File: src/rtl/dds_burst_scheduler.sv
// dds_burst_scheduler
// Burst sequencer in front of DDS_control: accepts a chaotic state word, derives
// the frequency word, snapshots the burst configuration, pulses the DDS restart,
// times the burst (hold-timed or truncation-driven with a watchdog) and enforces
// a guard gap before the next word can be accepted.
module dds_burst_scheduler #(
   parameter int PHASE_WIDTH      = 32,
   parameter int PERIOD_NUM_WIDTH = 3,
   parameter int HOLD_WIDTH       = 16,
   parameter int GAP_WIDTH        = 12,
   parameter int TIMEOUT_WIDTH    = 20
) (
   input  logic                        clk,
   input  logic                        rst_n,
   input  logic                        enable,
   input  logic                        abort,
   input  logic [PHASE_WIDTH-1:0]      chaos_state,
   input  logic                        chaos_valid,
   output logic                        chaos_ready,
   input  logic [PHASE_WIDTH-1:0]      frq_base,
   input  logic [4:0]                  frq_shift,
   input  logic                        trunc_mode,
   input  logic [PERIOD_NUM_WIDTH-1:0] period_num_cfg,
   input  logic [PHASE_WIDTH-1:0]      phase_init_cfg,
   input  logic [PHASE_WIDTH-1:0]      phase_end_cfg,
   input  logic [HOLD_WIDTH-1:0]       hold_cycles,
   input  logic [GAP_WIDTH-1:0]        gap_cycles,
   input  logic                        wave_out_valid,
   output logic                        dds_restart,
   output logic [PHASE_WIDTH-1:0]      frq_word,
   output logic                        dds_mod,
   output logic [PERIOD_NUM_WIDTH-1:0] period_num,
   output logic [PHASE_WIDTH-1:0]      phase_init,
   output logic [PHASE_WIDTH-1:0]      phase_end,
   output logic                        busy,
   output logic                        burst_done,
   output logic [15:0]                 burst_cnt,
   output logic                        timeout_err
);

   // One shared cycle counter serves ARM, RUN (hold or watchdog) and GAP; it is
   // cleared on every state entry, so it only needs the widest of the three.
   localparam int CNT_HG = (HOLD_WIDTH > GAP_WIDTH) ? HOLD_WIDTH : GAP_WIDTH;
   localparam int CNT_W  = (CNT_HG > TIMEOUT_WIDTH) ? CNT_HG : TIMEOUT_WIDTH;

   // Watchdog expires on the RUN cycle whose completion makes the count 2^TW-1.
   localparam logic [CNT_W-1:0] WD_LAST = CNT_W'((64'd1 << TIMEOUT_WIDTH) - 64'd2);

   typedef enum logic [2:0] {
      S_IDLE,
      S_LOAD,
      S_ARM,
      S_RUN,
      S_GAP
   } state_t;

   state_t                      r_state;
   state_t                      w_state_nxt;

   logic [CNT_W-1:0]            r_cnt;
   logic [HOLD_WIDTH-1:0]       r_hold;
   logic [GAP_WIDTH-1:0]        r_gap;

   logic                        r_dds_restart;
   logic [PHASE_WIDTH-1:0]      r_frq_word;
   logic                        r_dds_mod;
   logic [PERIOD_NUM_WIDTH-1:0] r_period_num;
   logic [PHASE_WIDTH-1:0]      r_phase_init;
   logic [PHASE_WIDTH-1:0]      r_phase_end;
   logic                        r_burst_done;
   logic [15:0]                 r_burst_cnt;
   logic                        r_timeout_err;

   logic                        w_accept;
   logic                        w_run_ok;
   logic                        w_run_tmo;
   logic [CNT_W-1:0]            w_hold_last;
   logic [CNT_W-1:0]            w_gap_last;
   logic [PHASE_WIDTH-1:0]      w_frq_calc;

   assign chaos_ready = (r_state == S_IDLE) & enable & ~abort;
   assign w_accept    = chaos_valid & chaos_ready;
   assign busy        = (r_state != S_IDLE);

   // hold_cycles=0 behaves as a single RUN cycle
   assign w_hold_last = (r_hold == '0) ? '0 : (CNT_W'(r_hold) - CNT_W'(1));
   // only consulted when the snapshot gap is non-zero
   assign w_gap_last  = CNT_W'(r_gap) - CNT_W'(1);

   assign w_frq_calc  = frq_base + (chaos_state >> frq_shift);

   assign dds_restart = r_dds_restart;
   assign frq_word    = r_frq_word;
   assign dds_mod     = r_dds_mod;
   assign period_num  = r_period_num;
   assign phase_init  = r_phase_init;
   assign phase_end   = r_phase_end;
   assign burst_done  = r_burst_done;
   assign burst_cnt   = r_burst_cnt;
   assign timeout_err = r_timeout_err;

   // State register
   always_ff @(posedge clk) begin
      if (!rst_n) begin
         r_state <= S_IDLE;
      end else begin
         r_state <= w_state_nxt;
      end
   end

   // Next-state decode and burst exit qualification
   always_comb begin
      w_state_nxt = r_state;
      w_run_ok    = 1'b0;
      w_run_tmo   = 1'b0;
      case (r_state)
         S_IDLE: begin
            if (w_accept) begin
               w_state_nxt = S_LOAD;
            end
         end
         S_LOAD: begin
            w_state_nxt = abort ? S_IDLE : S_ARM;
         end
         S_ARM: begin
            // wave_out_valid is not looked at here: DDS_control re-asserts it late
            if (abort) begin
               w_state_nxt = S_IDLE;
            end else if (r_cnt == CNT_W'(1)) begin
               w_state_nxt = S_RUN;
            end
         end
         S_RUN: begin
            if (abort) begin
               w_state_nxt = S_IDLE;
            end else begin
               if (r_dds_mod) begin
                  if (!wave_out_valid) begin
                     w_run_ok = 1'b1;
                  end else if (r_cnt == WD_LAST) begin
                     w_run_tmo = 1'b1;
                  end
               end else if (r_cnt == w_hold_last) begin
                  w_run_ok = 1'b1;
               end
               if (w_run_ok || w_run_tmo) begin
                  w_state_nxt = (r_gap == '0) ? S_IDLE : S_GAP;
               end
            end
         end
         S_GAP: begin
            if (abort || (r_cnt == w_gap_last)) begin
               w_state_nxt = S_IDLE;
            end
         end
         default: begin
            w_state_nxt = S_IDLE;
         end
      endcase
   end

   // Per-state cycle counter, cleared whenever a state is entered
   always_ff @(posedge clk) begin
      if (!rst_n) begin
         r_cnt <= '0;
      end else if ((w_state_nxt != r_state) || (r_state == S_IDLE)) begin
         r_cnt <= '0;
      end else begin
         r_cnt <= r_cnt + CNT_W'(1);
      end
   end

   // Configuration snapshot and restart pulse on word acceptance
   always_ff @(posedge clk) begin
      if (!rst_n) begin
         r_dds_restart <= 1'b0;
         r_frq_word    <= '0;
         r_dds_mod     <= 1'b0;
         r_period_num  <= '0;
         r_phase_init  <= '0;
         r_phase_end   <= '0;
         r_hold        <= '0;
         r_gap         <= '0;
      end else begin
         r_dds_restart <= w_accept;
         if (w_accept) begin
            r_frq_word   <= w_frq_calc;
            r_dds_mod    <= trunc_mode;
            r_period_num <= period_num_cfg;
            r_phase_init <= phase_init_cfg;
            r_phase_end  <= phase_end_cfg;
            r_hold       <= hold_cycles;
            r_gap        <= gap_cycles;
         end
      end
   end

   // Completion pulse, completed-burst count and sticky watchdog flag
   always_ff @(posedge clk) begin
      if (!rst_n) begin
         r_burst_done  <= 1'b0;
         r_burst_cnt   <= '0;
         r_timeout_err <= 1'b0;
      end else begin
         r_burst_done <= w_run_ok;
         if (w_run_ok) begin
            r_burst_cnt <= r_burst_cnt + 16'd1;
         end
         if (w_run_tmo) begin
            r_timeout_err <= 1'b1;
         end
      end
   end

endmodule

File: config.mk
export PLATFORM = ihp-sg13g2
export DESIGN_NAME = dds_burst_scheduler
export DESIGN_NICKNAME = d
export VERILOG_FILES = /design/src/rtl/dds_burst_scheduler.sv
export SDC_FILE = /design/constraint.sdc
export NUM_CORES = 1
export LEC_CHECK = 0
export BUFFER_PORTS_ARGS = -buffer_cell sg13g2_buf_2
export CORE_MARGIN = 17
export CORE_UTILIZATION = 57
export CTS_CLUSTER_SIZE = 4
export DETAILED_ROUTE_END_ITERATION = 7
export PLACE_DENSITY = 0.88
export SETUP_SLACK_MARGIN = 0.1
export SLEW_MARGIN = 15
export SYNTH_ARGS = -nofsm -noshare
export SYNTH_HDL_FRONTEND = slang
export SYNTH_SLANG_ARGS = --single-unit
File: constraint.sdc
create_clock -name clk -period 3.8 [get_ports clk]
set_input_delay 0.19 -clock clk [delete_from_list [all_inputs] [get_ports clk]]
set_output_delay 0.19 -clock clk [all_outputs]
set_load 0.01 [all_outputs]
* Word level (Yosys, flattened, before mapping)
Index checks and enable logic that the tools add are counted. W data, S select, Z words.
Operators by class: add/subtract/negate cells 5, multipliers 0, div/mod/pow operators 0, magnitude comparators 0, eq/ne operators 9, shift operators 1, muxes and demuxes 24, bitwise gates (word level) 5, reductions and logical operators 8
Operators with widths (number):
- $eq A20 B20 Y1 | 2
- $add A32 B32 Y32 | 1
- $shr A32 B5 Y32 | 1
- $mux W3 | 7
- $add A20 B1 Y20 const B | 1
- $eq A20 B1 Y1 const B | 1
- $eq A20 B20 Y1 const B | 1
- $mux W20 | 1
- $sub A16 B1 Y17 const B | 1
- $add A16 B1 Y16 const B | 1
- $logic_not A16 Y1 | 1
- $pmux W3 S5 | 1
- $mux W1 | 14
- $sub A12 B1 Y13 const B | 1
- $logic_not A12 Y1 | 1
- $eq A3 B2 Y1 const B | 2
- $and A1 B1 Y1 | 3
- $eq A3 B1 Y1 const B | 1
- $eq A3 B3 Y1 const B | 1
- $logic_not A3 Y1 | 1
- $logic_or A1 B1 Y1 | 3
- $ne A3 B3 Y1 | 1
- $reduce_bool A3 Y1 | 1
- $mux W2 | 1
- other kinds (2) | 3
Storage, ports and cells: bits in registers 170, latch bits 0, RAM bits 0, bits in read-only memories 0, input port bits 171, output and inout port bits 121, word-level logic and storage cells 65, memories 0

* Depth between registers and ports, before layout
Gate-level depths: netlist of the first run.
depth in word-level cells 14, mapped depth 23, gate-level depth less buffers 17

* Worst setup path after synthesis of the first run
OpenSTA, ideal clock, no wires.
path type register -> register, from register r_hold[0], to register r_burst_cnt[15], in the netlist burst_cnt[15], library setup time 0.120 ns, data arrival time 2.662 ns, required time 3.680 ns, path slack 1.018 ns, cell stages (with the launch flop) 23, path buffers 5, period minus slack after synthesis 2.782 ns, path through dfrbpq_1 buf_4 nor4_2 nand4_1 buf_4 or2_1 buf_4 mux2_1 nand2_1 a221oi_1 and4_1 a22oi_1 nand3b_1 nor2_2 and4_1 buf_2 and4_1 and2_1 and2_1 buf_2 nand4_1 xor2_1 nor2_2
Between the ends: cells in the longest elaborated chain, start to end 9, elaborated cells on any way between the ends 10, those cells by class add/sub (1); eq/ne (1); mux (7); reduce/logical (1)
RTL lines:
- start, declared | RTL line 61 | logic [HOLD_WIDTH-1:0] r_hold;
- start signal, assigned | RTL line 192 | r_hold <= hold_cycles;
- $sub A16 B1 Y17 / $logic_not A16 Y1 (equally long branches) | RTL line 86 | assign w_hold_last = (r_hold == '0) ? '0 : (CNT_W'(r_hold) - CNT_W'(1));
- $mux W20 * | RTL line 86
- $eq A20 B20 Y1 * | RTL line 143 | end else if (r_cnt == w_hold_last) begin
- $mux W1 * | RTL line 143
- $mux W1 * | RTL line 137 | if (r_dds_mod) begin
- $mux W1 * | RTL line 134 | if (abort) begin
- $mux W1 * | RTL line 116 | case (r_state)
- $mux W1 * | RTL line 134
- $mux W1 * | RTL line 116
- end signal, assigned | RTL line 207 | r_burst_cnt <= r_burst_cnt + 16'd1;
- end, declared | RTL line 71 | logic [15:0] r_burst_cnt;
Mark *: on every way between the ends. The rest lies on a longest branch, timed or not. The select of a mux whose other input is x is not followed. A chain may end at the register's enable or synchronous reset.

* Worst setup path after layout of the first run
Same ends and word-level chain as after synthesis.

==> results of run 1 <==
-- tightest hold or removal path: stages --
cell	delay, ns
buf_2	0.06
nand2_1	0.04
a21oi_1	0.06
-- sequential cells by signal, summed over array words and instances (netlist names) --
name,flops
burst_cnt,16
burst_done,1
dds_mod,1
dds_restart,1
frq_word,32
period_num,3
phase_end,32
phase_init,32
r_cnt,20
r_gap,12
r_hold,16
r_state,3
timeout_err,1
-- cell families (layout without fill, tap and decap cells) --
logic type,Yosys count,in the layout,synth area share
AO/OA/AOI/OAI,268,268,0.118
XOR/XNOR,110,110,0.0725
buffers and inverters,164,604,0.0676
flip-flops,170,170,0.378
multiplexers,85,85,0.102
other,1,170,0.000330
AND/OR/NAND/NOR,688,688,0.261
-- where the power goes --
group,total [mW],switching (mW),internal [mW]
Sequential,2.51,0.0237,2.49
Clock,1.90,0.639,1.26
Combinational,0.815,0.432,0.382
-- worst paths after layout --
| kind | cells past startpoint | end | startpoint | slack, ns |
|---|---|---|---|---|
| max | 18 | burst_cnt[15] | r_hold[0] | 0.38 |
| min | 3 | r_hold[1] | hold_cycles[1] | 0.03 |
| max reg2reg | 18 | burst_cnt[15] | r_hold[0] | 0.38 |
| min reg2reg | 2 | timeout_err | timeout_err | 0.29 |
-- through the flow --
stage,hold slack (ns),instance area (sq um),util,instances,setup slack [ns]
after floorplan,0.287,23200,-,1655,1.02
after global placement,0.275,25500,0.675,1941,0.482
after detailed placement,0.275,25500,0.675,1941,0.314
after CTS,0.00352,28600,0.756,2092,0.412
after global routing,0.0257,28600,0.758,2095,0.101
final,0.0256,28600,0.758,2095,0.378
-- synth_stat cells --
master	instances	area [sq um]
a21o_1	16	203
a21o_2	1	14.5
a21oi_1	170	1540
a21oi_2	1	14.5
a221oi_1	13	189
a22oi_1	20	217
and2_1	23	209
and3_1	12	152
and4_1	8	116
buf_1	85	617
buf_16	6	272
buf_2	12	109
buf_4	9	131
buf_8	4	94.3
dfrbpq_1	170	8330
inv_1	46	250
inv_2	2	14.5
mux2_1	49	889
mux2_2	1	20.0
mux4_1	35	1330
nand2_1	298	2160
nand2_2	1	10.9
nand2b_1	25	227
nand3_1	37	336
nand3b_1	6	76.2
nand4_1	30	327
nor2_1	141	1020
nor2_2	3	32.7
nor2b_1	24	218
nor3_1	39	354
nor3_2	4	65.3
nor4_1	9	98.0
nor4_2	4	87.1
o21ai_1	47	426
or2_1	18	163
or3_1	3	38.1
or4_1	3	43.5
tiehi	1	7.26
xnor2_1	74	1070
xor2_1	36	523
-- final cells by class --
class                      instances  share of cell area
multi-input combinational       1151               0.426
sequential                       170               0.291
timing repair buffer             497               0.176
clock buffer                      49              0.0526
tie                              170              0.0431
inverter                          48             0.00926
clock inverter                    10             0.00190
-- layer usage --
layer,vias up,track usage
Metal5,-,0
Metal3,821,0.179
Metal4,4,0.0150
Metal1,6259,-
Metal2,6240,0.401
-- timing repair --
| item | 4_1_cts | 5_1_grt |
|---|---|---|
| hold buffers | 92 | 3 |
| endpoints found under the setup margin | 0 | 1 |
| setup buffers | 0 | 0 |
| endpoints found under the hold margin | 92 | 3 |
-- cells in the final DEF, fill, tap and decap left out, drive strengths merged, types with 35 or more instances in the layout --
cell | Yosys | final
nor2 | 144 | 144
a21oi | 171 | 171
o21ai | 47 | 47
xnor2 | 74 | 74
mux2 | 50 | 50
nand2 | 299 | 299
mux4 | 35 | 35
nand3 | 37 | 37
tiehi | 1 | 170
inv | 48 | 58
dfrbpq | 170 | 170
nor3 | 43 | 43
xor2 | 36 | 36
dlygate4sd3 | 0 | 95
buf | 116 | 451
==> results.md, run 1 <==
- Chip height: ~230 microns
- Setup crit start kind: register
- FILL cells: approximately 1,500
- Wire length on Metal2: around 32,000 microns
- Syn. warnings: 1
- Setup Skew: roughly 0.025 ns
- Vias in the first global route: 12,600
- All-Layer GR Usage: 0.142
- Netlist cell types: 40
- CTS tree: built
- Status: finished, violations left
- Total power: between 5 and 6 mW
- Layout area overhead: 30.0%
- Final setup violating endpoints: 0
- Pwr per Cell Area: about 180 nW/um^2
- Worst path top cell family by delay: simple AND/OR/NAND/NOR gates
- Core Region: 37,800 sq um
- Critical path capture point type: register
- Clk sinks: 170
- TritonRoute pass-1 iters: 5
- WL Metal4: around 5500 microns
- Post-Synthesis Cells: 1,486
- Metal3 Routed Length: 21,200 microns
- Final nets: ~2,300
- Cell breakdown of the critical path: nor4_2 -> nand4_1 -> buf_1 -> nor3_1 -> mux2_1 -> xnor2_1 -> nand3_1 -> nor4_2 -> a22oi_1 -> nand3b_1 -> nor2_2 -> and4_1 -> and4_1 -> and2_1 -> and2_1 -> nand4_1 -> xor2_1 -> nor2_2
- First-pass GRT wire length: between 80,000 and 90,000 microns
- Fin crit share: 0.901
- Die width: ~230 microns
- Headroom to the max-slew limit: 0.810
- Post-DRT Antenna Nets: 0
- Max Cap Viol: 0
- Max rail drop VDD: 3.89 mV
- RSZ-0062 raised after global routing: false
- H-tree Lvls: 5
- Leakage power: approximately 800 nW
- # IOs: roughly 290
- F_max: 292 MHz
- WL/cell: ~28 microns
- Layout cell share with drive strength beyond 1: 0.173
- Worst-path maximum fanout: 8
- Slew Limit Fails: 0
- Setup TNS: 0 ns
- GPL Wtd Cong: 0.579
- Mapped Area: between 20,000 and 25,000 sq um
- Diodes inserted: 0
- Final hold violations: 0
- DRC: 0
- Total gr overflow: 0
- Critical path required time: ~4 ns
- Clock Pin Slew Worst Setup and Hold Paths: around 0.03 ns
- Post-synthesis sequential element count: between 150 and 200
- FP Rows: 51
- DR vias: 13,300
- Largest net degree at the start of global routing: 17
- Initial antenna violation count: 0
- Mean Syn Cell Area: between 10 and 15 sq um
- Slowest cell on crit path: nand4_1
- Drt initial violations: between 1,000 and 1,500
- Clock root cell: buf_8
- Worst Hold Class: in2reg
- Slew @ Worst Pin: 0.478 ns
- PostCTS Resize Cnt: 0
- Violated checks: max-fanout violations
- Buf/Inv on CP: 1
- Worst skew pair latency: approximately 0.38 ns
- Final min period: ~3.4 ns
- Multi-input gate area: about 12,000 sq um
- CTS Buffer Depth: 3
- Seq. cell area: approximately 8300 sq um
- PortBufs: 291
- CP max stage delay: approximately 0.38 ns
- CP Class: reg2reg
- Post-DP HPWL: roughly 42,000 microns
- Worst EP arrival: between 3 and 4 ns
- Die Area: roughly 53,000 sq um
- Max layer used: Metal5
- CTS buffer count: 49
- Seq/Total Area, Yosys: 0.378
- Initial core utilization: 0.583
- Number of tapcells: 0
- Vias/cell: between 6 and 7
- Final Routed Wirelength: approximately 59,000 microns
- Max-fanout violation count: 1
Note: power is estimated with default switching activity, not from simulation.
==> inputs of run 2 (changes only) <==
Settings changed: CORE_UTILIZATION 57 to 60, PLACE_DENSITY 0.88 to 0.92.
Clock period 3.8 ns to 4.2 ns, I/O delays scaled along.
==> results.md, run 2 (synthesized netlist as in run 1, its figures left out) <==
- WHS Path Cells: 3 (unchanged)
- Critical path required time: 4.45 ns (was 4.06 ns)
- First-pass GRT wire length: 85,800 microns (was 89,600 microns)
- WL Metal4: 6000 microns (was 5550 microns)
- Setup TNS: 0 ns (unchanged)
- R2r setup slk: 0.64 ns (was 0.38 ns)
- Layout area overhead: 27.6% (was 30.0%)
- CP Class: reg2reg (unchanged)
- Worst Hold Class: in2reg (unchanged)
- Initial core utilization: 0.610 (was 0.583)
- Final hold violations: 0 (unchanged)
- Metal3 Routed Length: 21,000 microns (was 21,200 microns)
- Largest net degree at the start of global routing: 17 (unchanged)
- FF-to-FF End: burst_cnt[15] (unchanged)
- Worst Reg2Reg Path Length in Cells: 17 (was 18)
- Place WS: 0.454 ns (was 0.314 ns)
- Layout cell share with drive strength beyond 1: 0.174 (was 0.173)
- WL/cell: 28.4 microns (was 28.1 microns)
- Slew @ Worst Pin: 0.516 ns (was 0.478 ns)
- Clk sinks: 170 (unchanged)
- Max-fanout violation count: 1 (unchanged)
- Top Usage Layer GRT: Metal2 (unchanged)
- Clock root cell: buf_8 (unchanged)
- All-Layer GR Usage: 0.143 (was 0.142)
- Final Routed Wirelength: 58,600 microns (was 58,800 microns)
- Setup crit start kind: register (unchanged)
- Hold path startpoint: phase_init_cfg[28] (was hold_cycles[1])
- Die width: 226 microns (was 231 microns)
- Setup Fix Bufs, Post-CTS: 0 (unchanged)
- Headroom to the max-slew limit: 0.794 (was 0.810)
- Violated checks: max-fanout violations (unchanged)
- Worst-path maximum fanout: 8 (unchanged)
- CTS buffer count: 49 (unchanged)
- GPL Wtd Cong: 0.579 (about the same)
- Number of tapcells: 0 (unchanged)
- Diodes inserted: 0 (unchanged)
- FP Rows: 50 (was 51)
- # IOs: 292 (unchanged)
- Final nets: 2,226 (was 2,258)
- Vias/cell: 6.40 (was 6.36)
- CTS tree: built (unchanged)
- Final min period: 3.56 ns (was 3.42 ns)
- Grt Metal4 use: 0.0167 (was 0.0150)
- RSZ-0062 raised after global routing: false (unchanged)
- Final setup violating endpoints: 0 (unchanged)
- Critical path capture point type: register (unchanged)
- Most repeated library cell on the critical path: and4_1
- Slowest cell on crit path: nand4_1 (unchanged)
- Max rail drop VDD: 4.45 mV (was 3.89 mV)
- TritonRoute pass-1 iters: 7 (was 5)
- Pwr per Cell Area: 167 nW/um^2 (was 183 nW/um^2)
- Hold path endpoint: phase_init[28] (was r_hold[1])
- Slew Limit Fails: 0 (unchanged)
- Vias in the first global route: 12,300 (was 12,600)
- Drt initial violations: 1,091 (was 1,359)
- PortBufs: 291 (unchanged)
- CP max stage delay: 0.48 ns (was 0.38 ns)
- CTS Buffer Depth: 3 (unchanged)
- Chip height: 226 microns (was 231 microns)
- GR Layer Usage Metal2: 0.401 (about the same)
- Worst EP arrival: 3.81 ns (was 3.68 ns)
- Wire length on Metal2: 31,600 microns (was 32,000 microns)
- Commonest cells after routing, fill and taps aside: nand2_1, buf_2, a21oi_1, dfrbpq_1, tiehi (unchanged)
- F_max: 281 MHz (was 292 MHz)
- H-tree Lvls: 5 (unchanged)
- Initial antenna violation count: 0 (unchanged)
- Status: finished, violations left (unchanged)
- Leakage power: 720 nW (was 797 nW)
- DRC: 0 (unchanged)
- Setup Skew: 0.0167 ns (was 0.0251 ns)
- Worst setup margin: 0.636 ns (was 0.378 ns)
- Worst skew pair latency: 0.38 ns (about the same)
- Hold Buf Count CTS: 58 (was 92)
- PostCTS Resize Cnt: 0 (unchanged)
- Commonest non-fill, non-tap cell in the layout: nand2_1 (unchanged)
- Max Cap Viol: 0 (unchanged)
- Cell breakdown of the critical path: nor4_2 -> nand4_1 -> or2_1 -> mux2_1 -> nand2_1 -> a221oi_1 -> and4_1 -> a22oi_1 -> nand3b_1 -> nor2_2 -> and4_1 -> and4_1 -> and2_1 -> and2_1 -> nand4_1 -> xor2_1 -> nor2_2 (was nor4_2 -> nand4_1 -> buf_1 -> nor3_1 -> mux2_1 -> xnor2_1 -> nand3_1 -> nor4_2 -> a22oi_1 -> nand3b_1 -> nor2_2 -> and4_1 -> and4_1 -> and2_1 -> and2_1 -> nand4_1 -> xor2_1 -> nor2_2)
- Post-DRT Antenna Nets: 0 (unchanged)
- DR vias: 13,200 (was 13,300)
- Core Region: 36,100 sq um (was 37,800 sq um)
- R2r startpoint: r_hold[0] (unchanged)
- Post-DP HPWL: 42,200 microns (was 42,100 microns)
- Metal3 usage: 0.181 (was 0.179)
- Clock Pin Slew Worst Setup and Hold Paths: 0.03 ns (about the same)
- Die Area: 50,900 sq um (was 53,100 sq um)
- Total gr overflow: 0 (unchanged)
- Fin crit share: 0.849 (was 0.901)
run 2: cell count changes in the layout (fill, tap and decap cells not counted), sizes merged:
cell         before  now
buf             451  448
dlygate4sd3      95   66
run 2: how the worst max path moves through the flow:
stage,from,to
finish,r_hold[0],burst_cnt[15]
global route,r_hold[0],burst_cnt[15]
CTS,r_hold[0],burst_cnt[15]
detailed placement,frq_shift[0],frq_word[29]
global placement,frq_shift[0],frq_word[29]
floorplan,r_hold[0],burst_cnt[15]
run 2: final cells by class:
| type | instances | area [sq um] |
|---|---|---|
| multi-input cells | 1151 | 12200 |
| repair buffers | 465 | 4500 |
| fillers | 1434 | 8030 |
| clock buffers | 49 | 1500 |
| clock inverters | 10 | 54.4 |
| flip-flops and latches | 170 | 8330 |
| tie cells | 170 | 1230 |
| inverters | 48 | 265 |
run 2: per-stage QoR:
stage / cells / power (mW) / hold WS, ns / util / instance area, sq um
global placement: 1938 / 2.92 / 0.275 / 0.705 / 25400
global route: 2063 / 4.83 / -0.00798 / 0.778 / 28100
detailed placement: 1938 / 2.94 / 0.283 / 0.705 / 25400
CTS: 2055 / 4.65 / 0.000345 / 0.774 / 27900
floorplan: 1655 / 2.76 / 0.287 / - / 23200
finish: 2063 / 4.69 / 0.0177 / 0.778 / 28100
run 2: power by group:
part | switching [mW] | total, mW | internal (mW)
logic | 0.391 | 0.720 | 0.329
registers | 0.0219 | 2.27 | 2.25
clock network | 0.561 | 1.70 | 1.14
run 2: routing by layer:
layer | part of all wire | vias to the layer above
Metal5 | 0.00089 | -
Metal3 | 0.36 | 830
Metal2 | 0.54 | 6144
Metal4 | 0.10 | 14
Metal1 | - | 6209
run 2: critical path, delay by kind of cell, from the launching register on:
kind,cells,cell delay (ns)
simple gates,13,2.54
compound gates,2,0.32
flops,1,0.25
mux,1,0.17
xor+xnor,1,0.13
==> inputs of run 3 (changes only) <==
Settings changed: ABC_AREA set to 1, CORE_UTILIZATION 60 to 50, PLACE_DENSITY 0.92 to 0.84.
Clock period 4.2 ns to 3 ns, I/O delays scaled along.
==> results.md, run 3 <==
- Post-DRT Antenna Nets: 0 (unchanged)
- Worst-path maximum fanout: 3 (was 8)
- Mean Syn Cell Area: 12.8 sq um (was 14.8 sq um)
- Setup crit start kind: register (unchanged)
- Seq/Total Area, Yosys: 0.423 (was 0.378)
- Final hold violations: 0 (unchanged)
- Worst Reg2Reg Path Length in Cells: 37 (was 17)
- Worst EP arrival: 3.88 ns (was 3.81 ns)
- WL/cell: 27.5 microns (was 28.4 microns)
- Fin crit share: 1.21 (was 0.849)
- F_max: 274 MHz (was 281 MHz)
- DRC: 0 (unchanged)
- Setup TNS: -9.28 ns (was 0 ns)
- Post-DP HPWL: 39,800 microns (was 42,200 microns)
- Layout Utilization: 0.747 (was 0.778)
- Worst setup margin: -0.644 ns (was 0.636 ns)
- Status: finished, violations left (unchanged)
- Leakage power: 845 nW (was 720 nW)
- Max rail drop VDD: 14.4 mV (was 4.45 mV)
- WHS Path Cells: 3 (unchanged)
- PortBufs: 291 (unchanged)
- Slowest cell on crit path: o21ai_1 (was nand4_1)
- TritonRoute pass-1 iters: 5 (was 7)
- Max Cap Viol: 0 (unchanged)
- Die width: 232 microns (was 226 microns)
- DR vias: 14,100 (was 13,200)
- Post-synth top cells: nand2_1, inv_1, a21oi_1 (was nand2_1, a21oi_1, dfrbpq_1)
- Layout area overhead: 44.7% (was 27.6%)
- GPL Wtd Cong: 0.576 (was 0.579)
- Top cell type's share of synthesized area: 0.423 (was 0.378)
- # IOs: 292 (unchanged)
- CTS tree: built (unchanged)
- Syn. warnings: 1 (unchanged)
- Hold path startpoint: phase_init_cfg[23] (was phase_init_cfg[28])
- Clk sinks: 170 (unchanged)
- Critical path required time: 3.24 ns (was 4.45 ns)
- First-pass GRT wire length: 91,600 microns (was 85,800 microns)
- Headroom to the max-slew limit: 0.843 (was 0.794)
- Core Region: 38,100 sq um (was 36,100 sq um)
- Max-fanout violation count: 1 (unchanged)
- Initial core utilization: 0.517 (was 0.610)
- Total power: 6.68 mW (was 4.69 mW)
- R2r setup slk: -0.64 ns (was 0.64 ns)
- Vias/cell: 6.06 (was 6.40)
- Fin area: 28,500 sq um (was 28,100 sq um)
- Commonest cells after routing, fill and taps aside: buf_2, nand2_1, buf_1 (was nand2_1, buf_2, a21oi_1, dfrbpq_1, tiehi)
- Netlist cell types: 32 (was 40)
- Total gr overflow: 0 (unchanged)
- Cell Area, Placed: 24,300 sq um (was 25,400 sq um)
- FF-to-FF End: burst_cnt[13] (was burst_cnt[15])
- Die Area: 54,000 sq um (was 50,900 sq um)
- RSZ-0062 raised after global routing: true (was false)
- Clock Pin Slew Worst Setup and Hold Paths: 0.03 ns (about the same)
- Critical path capture point type: register (unchanged)
- Setup Skew: 0.00919 ns (was 0.0167 ns)
- Chip height: 232 microns (was 226 microns)
- Post-synthesis sequential element count: 170 (unchanged)
- Synth Flop Type: dfrbpq_1 (unchanged)
- Most repeated library cell on the critical path: nand2_2 (was and4_1)
- Diodes inserted: 0 (unchanged)
- Slew Limit Fails: 0 (unchanged)
- All-Layer GR Usage: 0.145 (was 0.143)
- Vias in the first global route: 13,000 (was 12,300)
- Mapped Area: 19,700 sq um (was 22,000 sq um)
- Final min period: 3.64 ns (was 3.56 ns)
- H-tree Lvls: 5 (unchanged)
- CP max stage delay: 0.21 ns (was 0.48 ns)
- Final Routed Wirelength: 63,800 microns (was 58,600 microns)
- R2r startpoint: r_hold[1] (was r_hold[0])
- FP Rows: 51 (was 50)
- Slew @ Worst Pin: 0.395 ns (was 0.516 ns)
- Place WS: -0.132 ns (was 0.454 ns)
- Most common cell in the netlist: nand2_1 (unchanged)
- Pwr per Cell Area: 234 nW/um^2 (was 167 nW/um^2)
- Clock root cell: buf_8 (unchanged)
- Layout cell share with drive strength beyond 1: 0.205 (was 0.174)
- Post-Synthesis Cells: 1,535 (was 1,486)
- Commonest non-fill, non-tap cell in the layout: buf_2 (was nand2_1)
- CTS buffer count: 49 (unchanged)
- CP Class: reg2reg (unchanged)
- Largest net degree at the start of global routing: 17 (unchanged)
- Worst skew pair latency: 0.37 ns (was 0.38 ns)
- Yosys top cell by area: dfrbpq_1 (unchanged)
- Hold path endpoint: phase_init[23] (was phase_init[28])
- Final nets: 2,480 (was 2,226)
- Synth area leaders: dfrbpq_1, nand2_1, a21oi_1 (unchanged)
- Final setup violating endpoints: 34 (was 0)
- Violated checks: max-fanout violations, negative setup slack (was max-fanout violations)
- Initial antenna violation count: 0 (unchanged)
- Worst Hold Class: in2reg (unchanged)
- Number of tapcells: 0 (unchanged)
- CTS Buffer Depth: 3 (unchanged)
- Drt initial violations: 1,531 (was 1,091)
==> run 3: kinds of logic after synthesis <==
| family | count (synthesis) | share of synthesized area |
|---|---|---|
| buffers and inverters | 294 | 0.0909 |
| AND/OR/NAND/NOR | 656 | 0.275 |
| XOR/XNOR | 54 | 0.0398 |
| multiplexers | 4 | 0.00369 |
| AO/OA/AOI/OAI | 356 | 0.167 |
| flip-flops | 170 | 0.423 |
| other | 1 | 0.000369 |
==> run 3: repair_timing <==
action                                 in CTS  in global routing
hold buffers                               86                  1
pin swaps                                  11                 29
setup buffers                              57                 26
endpoints found under the hold margin      86                  1
resized for setup                          13                 93
setup endpoints to repair                  12                 42
==> run 3: layout make-up <==
cell class,instances,area (sq um)
Clock buffer,49,1500
Tie cell,170,1230
Sequential cell,170,8330
Clock inverter,10,54.4
Fill cell,1568,9640
Multi-Input combinational cell,1070,9880
Inverter,212,1180
Timing Repair Buffer,636,6310
==> run 3: per-stage QoR <==
stage	hold WS, ns	instances
after floorplan	0.277	1704
after global placement	0.274	2088
after detailed placement	0.278	2088
after CTS	0.000782	2290
after global routing	0.00338	2317
final	0.00370	2317
==> run 3: worst max-delay path by stage <==
stage / endpoint / start / slack, ns / cells past startpoint
2_1_floorplan: burst_cnt[15] / r_hold[0] / 0.08 / 36
3_3_place_gp: frq_word[31] / frq_shift[0] / 0.03 / 39
3_5_place_dp: burst_cnt[15] / r_hold[0] / -0.13 / 36
4_1_cts: burst_cnt[15] / r_hold[0] / -0.10 / 37
5_1_grt: burst_cnt[13] / r_hold[1] / -0.80 / 37
6_report: burst_cnt[13] / r_hold[1] / -0.64 / 37
==> run 3: critical path: cells and delay by family (launching register included) <==
kind,cells,cell delay [ns]
simple gates,29,2.48
xor+xnor,2,0.34
compound gates,1,0.21
flops,1,0.18
buf+inv,5,0.29
==> run 3: power breakdown <==
part	switching (mW)	total (mW)	internal, mW
clock	0.831	2.42	1.59
combinational	0.599	1.04	0.438
sequential	0.0370	3.22	3.18
==> run 3: layer usage <==
| layer | routed length [microns] | global-route usage |
|---|---|---|
| Metal2 | 32200 | 0.389 |
| Metal5 | 27 | 0 |
| Metal3 | 23900 | 0.194 |
| Metal4 | 7640 | 0.0202 |
